[src/rtl/prog_mod_counter_pkg.sv]
// rtl/prog_mod_counter_pkg.sv - shared constants and helpers for the programmable-modulus counter family
package prog_mod_counter_pkg;

    // Direction encoding for the up input
    localparam logic DIR_UP   = 1'b1;
    localparam logic DIR_DOWN = 1'b0;

    // Ceiling log2 for sizing counters from ratios; clog2(1) = 0
    function automatic int clog2(input int value);
        int result;
        int rem;
        result = 0;
        rem    = value - 1;
        while (rem > 0) begin
            result = result + 1;
            rem    = rem >> 1;
        end
        return result;
    endfunction

    // Width of a counter that must hold 0..ratio-1, never narrower than one bit
    function automatic int phase_width(input int ratio);
        return (ratio > 1) ? clog2(ratio) : 1;
    endfunction

endpackage

[src/rtl/tick_prescaler.sv]
// rtl/tick_prescaler.sv - divide-by-P enable prescaler; tick marks the last phase (used when PROG_MOD_COUNTER_PRESCALE_EN is defined)
module tick_prescaler
    import prog_mod_counter_pkg::*;
#(
    parameter int P = 4
) (
    input  logic clk,
    input  logic reset,
    input  logic clr,
    input  logic en,
    output logic tick
);

    localparam int              PW   = phase_width(P);
    localparam logic [PW-1:0]   LAST = PW'(P - 1);

    logic [PW-1:0] phase;

    // Phase advances on en and returns to 0 after the last phase; clr restarts the cycle
    always_ff @(posedge clk) begin
        if (!reset) begin
            phase <= '0;
        end else if (clr) begin
            phase <= '0;
        end else if (en) begin
            phase <= (phase == LAST) ? '0 : phase + PW'(1);
        end
    end

    assign tick = en & (phase == LAST);

endmodule

[src/rtl/prog_mod_counter.sv]
// rtl/prog_mod_counter.sv - up/down counter with programmable limit, load, boundary ticks and wrap pulse; optional prescaler via PROG_MOD_COUNTER_PRESCALE_EN
module prog_mod_counter
    import prog_mod_counter_pkg::*;
#(
    parameter int N = 8,
    parameter int M = 10,
    parameter int P = 4
) (
    input  logic         clk,
    input  logic         reset,
    input  logic         en,
    input  logic         up,
    input  logic         load,
    input  logic [N-1:0] load_val,
    input  logic         lim_wr,
    input  logic [N-1:0] lim_val,
    output logic [N-1:0] count,
`ifdef PROG_MOD_COUNTER_PRESCALE_EN
    output logic         pre_tick,
`endif
    output logic         max_tick,
    output logic         min_tick,
    output logic         wrap
);

    localparam logic [N-1:0] LIM_RST = N'(M - 1);

    logic [N-1:0] limit;
    logic [N-1:0] count_nxt;
    logic         wrap_nxt;
    logic         pre_ok;
    logic         step;

`ifdef PROG_MOD_COUNTER_PRESCALE_EN
    tick_prescaler #(
        .P (P)
    ) u_prescaler (
        .clk   (clk),
        .reset (reset),
        .clr   (load),
        .en    (en),
        .tick  (pre_ok)
    );

    assign pre_tick = pre_ok;
`else
    // Without the prescaler every enabled cycle is a step (a nonsensical P < 1 stalls it)
    assign pre_ok = (P >= 1);
`endif

    assign step = en & ~load & pre_ok;

    // Next count and wrap: load wins over a step; steps always use the current limit
    always_comb begin
        count_nxt = count;
        wrap_nxt  = 1'b0;
        if (load) begin
            count_nxt = load_val;
        end else if (step) begin
            if (up == DIR_UP) begin
                if (count >= limit) begin
                    count_nxt = '0;
                    wrap_nxt  = 1'b1;
                end else begin
                    count_nxt = count + N'(1);
                end
            end else begin
                if (count == '0) begin
                    count_nxt = limit;
                    wrap_nxt  = 1'b1;
                end else if (count > limit) begin
                    count_nxt = limit;
                end else begin
                    count_nxt = count - N'(1);
                end
            end
        end
    end

    // Count, wrap and limit registers; a new limit takes effect from the following edge
    always_ff @(posedge clk) begin
        if (!reset) begin
            count <= '0;
            wrap  <= 1'b0;
            limit <= LIM_RST;
        end else begin
            count <= count_nxt;
            wrap  <= wrap_nxt;
            if (lim_wr) begin
                limit <= lim_val;
            end
        end
    end

    assign max_tick = (count == limit);
    assign min_tick = (count == '0);

endmodule

[config.mk]
export PLATFORM = ihp-sg13g2
export DESIGN_NAME = prog_mod_counter
export DESIGN_NICKNAME = d
export VERILOG_FILES = /design/src/rtl/prog_mod_counter_pkg.sv /design/src/rtl/tick_prescaler.sv /design/src/rtl/prog_mod_counter.sv
export SDC_FILE = /design/constraint.sdc
export NUM_CORES = 1
export LEC_CHECK = 0
export ABC_CLOCK_PERIOD_IN_PS = 4200
export BUFFER_PORTS_ARGS = -buffer_cell sg13g2_buf_4
export CAP_MARGIN = 0
export CELL_PAD_IN_SITES_DETAIL_PLACEMENT = 0
export CELL_PAD_IN_SITES_GLOBAL_PLACEMENT = 1
export CORE_AREA = 22 22 100 103
export DETAILED_ROUTE_END_ITERATION = 8
export DIE_AREA = 0 0 122 125
export PLACE_DENSITY = 0.9
export SLEW_MARGIN = 20
export SYNTH_ARGS = -nofsm -noshare
export SYNTH_HDL_FRONTEND = slang
export SYNTH_HIERARCHICAL = 1
export SYNTH_SLANG_ARGS = --single-unit
[constraint.sdc]
create_clock -name clk -period 4.2 [get_ports clk]
set_clock_uncertainty 0.1 [all_clocks]
set_input_delay 0.21 -clock clk [delete_from_list [all_inputs] [get_ports clk]]
set_output_delay 0.21 -clock clk [all_outputs]
set_load 0.02 [all_outputs]
==> results of run 1 <==
-- cell type report --
| class | count | share of cell area |
|---|---|---|
| inverter | 11 | 0.0186 |
| tie | 17 | 0.0371 |
| sequential | 17 | 0.251 |
| timing repair buffer | 46 | 0.170 |
| clock inverter | 3 | 0.00492 |
| clock buffer | 5 | 0.0218 |
| multi-input combinational | 165 | 0.496 |
-- stage by stage --
stage          utilization  hold slack, ns  instance area [sq um]
2_1_floorplan            -           0.204                   2880
3_3_place_gp         0.524           0.229                   3230
3_5_place_dp         0.524           0.221                   3230
4_1_cts              0.538           0.107                   3320
5_1_grt              0.538           0.101                   3320
6_report             0.538           0.111                   3320
-- Yosys cell counts, drive strengths merged --
master / number
nand3b: 2
a21o: 2
nand2: 22
nor3: 10
or2: 3
o21ai: 30
or3: 3
xor2: 4
and3: 2
nor2: 16
tiehi: 1
a22oi: 5
a21oi: 6
buf: 13
a221oi: 4
nor4: 1
nand4: 3
or4: 2
nand3: 7
nor2b: 10
dfrbpq: 17
nand2b: 14
xnor2: 11
inv: 11
and2: 5
mux2: 3
-- cell families (layout without fill, tap and decap cells) --
family | count (synthesis) | after routing | share of synthesized area
mux | 3 | 3 | 0.0197
flops | 17 | 17 | 0.301
xor+xnor | 15 | 15 | 0.0786
buf+inv | 24 | 65 | 0.101
simple gates | 100 | 100 | 0.330
other cells | 1 | 17 | 0.00262
compound gates | 47 | 47 | 0.168
-- state kept, by name, indices dropped and copies added (netlist names) --
name   count
limit      8
wrap       1
count      8
-- path summary, 6_finish.rpt --
path                                  from  endpoint  slack [ns]  depth (start not counted)
worst min-delay path            lim_val[5]  limit[5]        0.11                          3
worst max register to register    count[7]  count[2]        2.43                          6
worst max-delay path              count[7]  count[2]        2.43                          6
worst min register to register    limit[0]  count[0]        0.23                          2
-- metal layers --
metal / global-route usage / up-vias
Metal4: 0 / 3
Metal1: - / 812
Metal3: 0.0879 / 33
Metal2: 0.142 / 669
Metal5: 0 / -
-- worst min-delay path: stages --
cell,delay [ns]
sg13g2_buf_4,0.06
sg13g2_a21oi_1,0.07
sg13g2_nor2b_1,0.03
-- power by group --
| group | internal (mW) | switching, mW |
|---|---|---|
| clock network | 0.0458 | 0.0397 |
| logic | 0.0810 | 0.100 |
| registers | 0.239 | 0.0140 |
| total | 0.366 | 0.154 |
==> impl_summary.md, run 1 <==
Critical path
The sum of buffers and inverters on the critical path is 0. The required arrival time at the worst endpoint is ~4.2 ns. The critical path goes through nand2b_1 > nand4_1 > a221oi_1 > nor2_2 > or3_1 > o21ai_1.

Along the worst path, the maximum fanout reaches 8. In this design, the stage delay of the slowest critical-path cell is roughly 0.50 ns. The critical path capture point type is a flop.

The worst setup path is of the reg -> reg kind. The critical path launch point type is a flop. The critical path arrival is 1.72 ns.

On the critical path, the stage with the largest delay is an instance of sg13g2_a221oi_1. The kind of cell with the highest combined delay along the critical path is simple AND/OR/NAND/NOR gates.

STA
Dividing the final minimum period by the clock period gives 0.421. Setup violations remaining at the end of the flow were counted as 0. The maximum clock frequency is between 0.5 and 0.6 GHz. The clock period minus final worst setup slack is 1.77 ns. The total count of hold-check failures in the final report is 0. The final count of pins violating max slew is 0. Setup repair after global routing left no endpoint under its margin. The number of max-fanout violations in the final report came to 0. In the final timing run, aggregate negative setup slack is 0 ns. Once routing completed, OpenROAD measured the worst setup slack at 2.43 ns. The headroom to the max-slew limit is 0.790. The transition time at the pin with the least slew margin is about 0.53 ns.

Power and ir drop
For this design the static power due to leakage is about 190 nW. The sum of internal, switching and leakage power is 0.520 mW. Dividing total power by cell area gives a power density of around 160 nW/um^2. VDD sags by at most 0.00207 V.

Global routing
The global-route wire length before repair is 9580 um. Across every metal layer, demand over resource in global routing totals 0.0561. The number of antenna violations at the first check in global routing is 0. The global-route congestion overflow total is 0. The pin count of the biggest net entering global routing is 9.

The number of global-route vias before repair is 1594.

Clock tree
Clock latency on the worst-skew pair, taken at its later pin, is 0.19 ns. The clock tree root driver cell is sg13g2_buf_4. The total clock sinks is 17. The TritonCTS clock tree is done. The longest clock path from root to sink contains 2 buffers. The clock input transition at the sequential cells of the worst setup and hold paths is ~0.040 ns. Once the clock tree was built, the resizer swapped 0 gates to a different size. CTS built an H-tree with a depth of 2. The number of post-CTS setup repair buffers is 0. After clock tree synthesis, the flow added hold-fix buffers numbering 0. The number of clock buffers added by TritonCTS is 5.

Placed design
Detailed placement finished with a half-perimeter wire length of between 4000 and 5000 um. The routability-driven placement congestion ratio is 0.503. Prior to clock tree synthesis, the placed netlist has a worst setup slack of roughly 2.5 ns. Once placement completed, the tool counted placed cells totaling 256.

The number of port buffers is 32.

Finish
The filler cells instantiated in the layout total 387. The multi-input combinational cell area is 1650 sq um. The most frequent standard cell in the layout excluding fill and tap cells is sg13g2_buf_4. Registers take 833 sq um. 0 antenna diodes ended up in the layout. For this run, the number of standard cells in the final layout without fillers is 264. The top cell types in the final layout, fill and taps aside, are sg13g2_buf_4, sg13g2_o21ai_1, sg13g2_nand2_1. The area added between synthesis and finish is 20.0%.

For this run, the post-layout net count is roughly 290. The share of final-layout standard cells stronger than drive strength 1 is 0.178.

Floorplanning
The floorplan step defined a core boundary enclosing 6170 sq um. The die outline area is 15300 sq um. During tapcell insertion the tool placed 0 well taps. Pin placement for this block handled 33 I/O pins. The starting density of the core is 0.449. The initialized floorplan defines 21 standard-cell rows. In this run the vertical extent of the chip is between 100 and 150 um.

The horizontal die dimension is 122 um.

Route
The via density per instance is 5.75. Dividing the detail-routed wire length by the instance count gives 21.8 um. For this block, the initial DRC count from the detailed router was ~120. Detailed routing inserted a total of between 1500 and 2000 vias. The Metal2 wire length is 3040 um. Wires add up to 5770 um. In this run the remaining antenna-violating nets after routing total 0.

The highest metal layer carrying signal wires in the routed design is Metal5. The total length of routed Metal4 wires is 154 um. Wire segments on Metal3 add up to 2540 um in the final route. The number of remaining DRC errors is 0. The first-pass iteration count of the detailed router is 4.

Synthesis
During synthesis, Yosys emitted a total of 3 warnings. The top-area cell type share of the netlist area is 0.301. The distinct cell type count of the synthesized netlist is 36.

The share of the Yosys chip area taken by registers is 0.301. The flip-flop and latch count after synthesis is 17. The post-synthesis average cell area is 13.4 sq um. The cell count after synthesis came out at 207. After synthesis, the cell types taking the most area are sg13g2_dfrbpq_1, sg13g2_o21ai_1, sg13g2_nand2_1. The area of the mapped netlist is 2770 sq um.

The most area-hungry cell type in the Yosys netlist is sg13g2_dfrbpq_1.

Flow run
The number of max-cap violations is 0.

Worst hold path
The path type of the worst min-delay path is in -> reg.

Status
The run finished with clean final reports.
Note: power is estimated with default switching activity, not from simulation.
==> run 2: changes to the inputs <==
ABC_CLOCK_PERIOD_IN_PS = 1500   (was 4200)
CORE_AREA = 22 22 108 111   (was 22 22 100 103)
DIE_AREA = 0 0 130 133   (was 0 0 122 125)
PLACE_DENSITY = 0.79   (was 0.9)
clock period = 1.5 ns   (was 4.2 ns; I/O delays follow)
==> run 2 against run 1 <==
Net effect: routed wire length rose by 9.6%; via count rose by 2.6%; die area rose by 13%; sequential share of layout area fell by 1.2 points; final area rose by 7.1%; flip-flop and latch count did not move; register-to-register slack got worse by 2.3 ns; maximum frequency rose by 25%; non-clock buffer count rose by 22; utilization fell by 6.2 points; critical path depth rose by 3; sequential power rose to 2.8 times the previous value; largest power group unchanged.
==> impl_summary.md, run 2 (synthesis results as in run 1) <==
Floorplanning
The core region is 7470 sq um. In this run the horizontal extent of the chip is between 100 and 150 um. 33 I/O pins were placed. The height of the die is 133 um. During tapcell insertion the tool placed 0 well taps. The die covers 17300 sq um. Row generation in the floorplan step produced 23 rows. The starting density of the core is 0.371.

Power and ir drop
The analysis attributes to cell leakage a power of roughly 260 nW. The maximum resistive drop on vdd is between 0.004 and 0.005 V. Of the total power, the clock network draws 0.161. The net switching share of the total power is 0.298.

Cell internal power was estimated by the tool at around 1.1 mW. Of the total power, registers draw 0.461. The net switching component of the power is approximately 0.46 mW. Of the total power, combinational logic draws 0.378. For this design the ratio of total power to cell area is between 400 and 500 nW/um^2.

Critical path
For this design, the slowest cell found on the critical path is sg13g2_dfrbpq_2. The critical path launch point type is a flop. The critical path is of the reg -> reg type. The required arrival time at the worst endpoint is 1.46 ns. The critical path capture point type is a flop. Of all nets on the critical path, the largest fanout is 4. The gate family responsible for the most delay along the worst path is compound AO/OA/AOI/OAI gates.

The cell type with the highest occurrence count on the critical path is sg13g2_a221oi_1. For the worst setup path, the data arrival time is 1.38 ns. For this run, the slowest stage of the critical path takes 0.20 ns. Traced cell by cell, the critical path runs through nand2b_1 > a221oi_1 > a221oi_1 > a221oi_1 > buf_2 > buf_2 > o21ai_1 > a21o_1 > o21ai_1. Together, buffers and inverters on the worst path number 2.

Finish
With fillers left out, the area of the finished cells amounts to 3560 sq um. Leaving out fill and tap cells, the most frequent cell in the layout is sg13g2_buf_4. For this run, the number of standard cells in the final layout without fillers is 286. The share of final-layout standard cells stronger than drive strength 1 is 0.224. The total number of nets in the final design is 307. Relative to the synthesized area, the layout overhead comes to 28.5%. Measured on the finished design, the core utilization comes to 0.476. The count of fill cells added during filler insertion is 505.

The largest registers in the layout are count: 8 flops, limit: 8 flops, wrap: 1 flops. 0 antenna diodes ended up in the layout. In the layout the commonest cells are sg13g2_buf_4, sg13g2_o21ai_1, sg13g2_buf_1.

Global routing
The aggregate global-route resource usage is 0.0519. The number of antenna violations at the first check in global routing was 0. The global-route congestion overflow total is 0. The pin count of the biggest net entering global routing is 9. The number of global-route vias before repair is 1590. The first global-routing pass estimated slightly above 10000 um of wire.

Clock tree
Counting the buffers created by CTS gives 5. The buffer depth of the longest clock path is 2. The count of H-tree levels built during CTS is 2. The total clock sinks is 17. The TritonCTS clock tree is done. For the worst-skew pair, the clock arrives at the later sink with an insertion delay of around 0.19 ns.

The clock input transition at the sequential cells of the worst setup and hold paths is 0.04 ns. The clock tree root driver cell is sg13g2_buf_4.

STA
The final setup violation count is 0. Measured against its own limit, the worst slew margin works out to 0.925. The final count of pins violating max slew is 0. Static timing analysis puts the maximum clock frequency at a little over 0.7 GHz. The number of max-fanout violations in the final report is 0.

For the pin with the worst max-slew slack, the measured transition is around 0.19 ns. After layout, the minimum clock period comes to 1.42 ns. The total count of hold-check failures in the final report is 0. Setup repair after global routing could not meet its margin everywhere. In the finished design, the share of the clock period the worst path needs comes to 0.944.

Route
After the first detailed-routing iteration, the DRC count stood at 65. The via density per instance is 5.44. The first-pass iteration count of the detailed router is 4. The routed layout has 1556 vias. The number of nets with antenna violations after routing is 0.

The number of remaining DRC errors is 0. Dividing the detail-routed wire length by the instance count gives 22.1 um. After detailed routing, the total wire length is ~6300 um.

Worst hold path
The path type of the worst min-delay path is in -> reg.

Status
The flow ran to the end, and the final reports show no timing, DRC or antenna violations.

Placed design
Summing all placed instances gives a cell area of 3330 sq um. The routability-driven placement congestion ratio is between 0.4 and 0.5. The detailed placer's ending HPWL is 5170 um.

Input and output buffers added on the ports amount to 32. The post-placement cell count is 268.

Flow run
The number of max-cap violations is 0.
==> run 2: area by class of cell <==
class                      count  area [sq um]  share of cell area
multi-input combinational    165          1650               0.464
sequential                    17           851               0.239
timing repair buffer          68           784               0.220
tie                           17           123              0.0347
clock buffer                   5          72.6              0.0204
inverter                      11          61.7              0.0173
clock inverter                 3          16.3             0.00459
==> run 2: layer usage <==
layer   global-route usage  vias up  wire, um
Metal5                   0        -         0
Metal4                   0        0       171
Metal3              0.0808       25      2710
Metal2               0.134      678      3440
Metal1                   -      853         -
==> run 2: stage by stage <==
step                total power, mW  setup TNS (ns)  setup WS, ns  hold WS [ns]
floorplan                      1.10               0        0.0414        0.0991
global placement               1.26               0        0.0714         0.160
detailed placement             1.26               0        0.0389         0.161
CTS                            1.52               0        0.0113       0.00512
global route                   1.62         -0.0257       -0.0192       0.00889
finish                         1.54               0        0.0840        0.0171
==> run 2: worst register-to-register path, delay by kind of cell (launching register included) <==
family	cells	stage delay, ns
compound gates	6	0.66
buf+inv	2	0.23
flops	1	0.20
simple gates	1	0.10
==> run 2: final timing paths <==
check / from / end / slack [ns] / depth (start not counted)
worst max-delay path: limit[2] / count[4] / 0.08 / 9
worst min-delay path: lim_val[4] / limit[4] / 0.02 / 4
worst max register to register: limit[2] / count[4] / 0.08 / 9
worst min register to register: limit[0] / count[0] / 0.23 / 2
==> run 2: what timing repair did <==
action / CTS / global route
hold buffers: 5 / 0
gates resized for setup: 0 / 12
setup buffers: 0 / 5
setup endpoints to repair: 0 / 8
hold endpoints to repair: 5 / 0
==> run 2: power by group through the flow <==
stage,clock [mW],combinational (mW),sequential (mW)
final,0.247,0.581,0.708
after global routing,0.274,0.635,0.714
after CTS,0.254,0.564,0.700
after detailed placement,0,0.551,0.707
after global placement,0,0.552,0.706
after floorplan,0,0.376,0.724
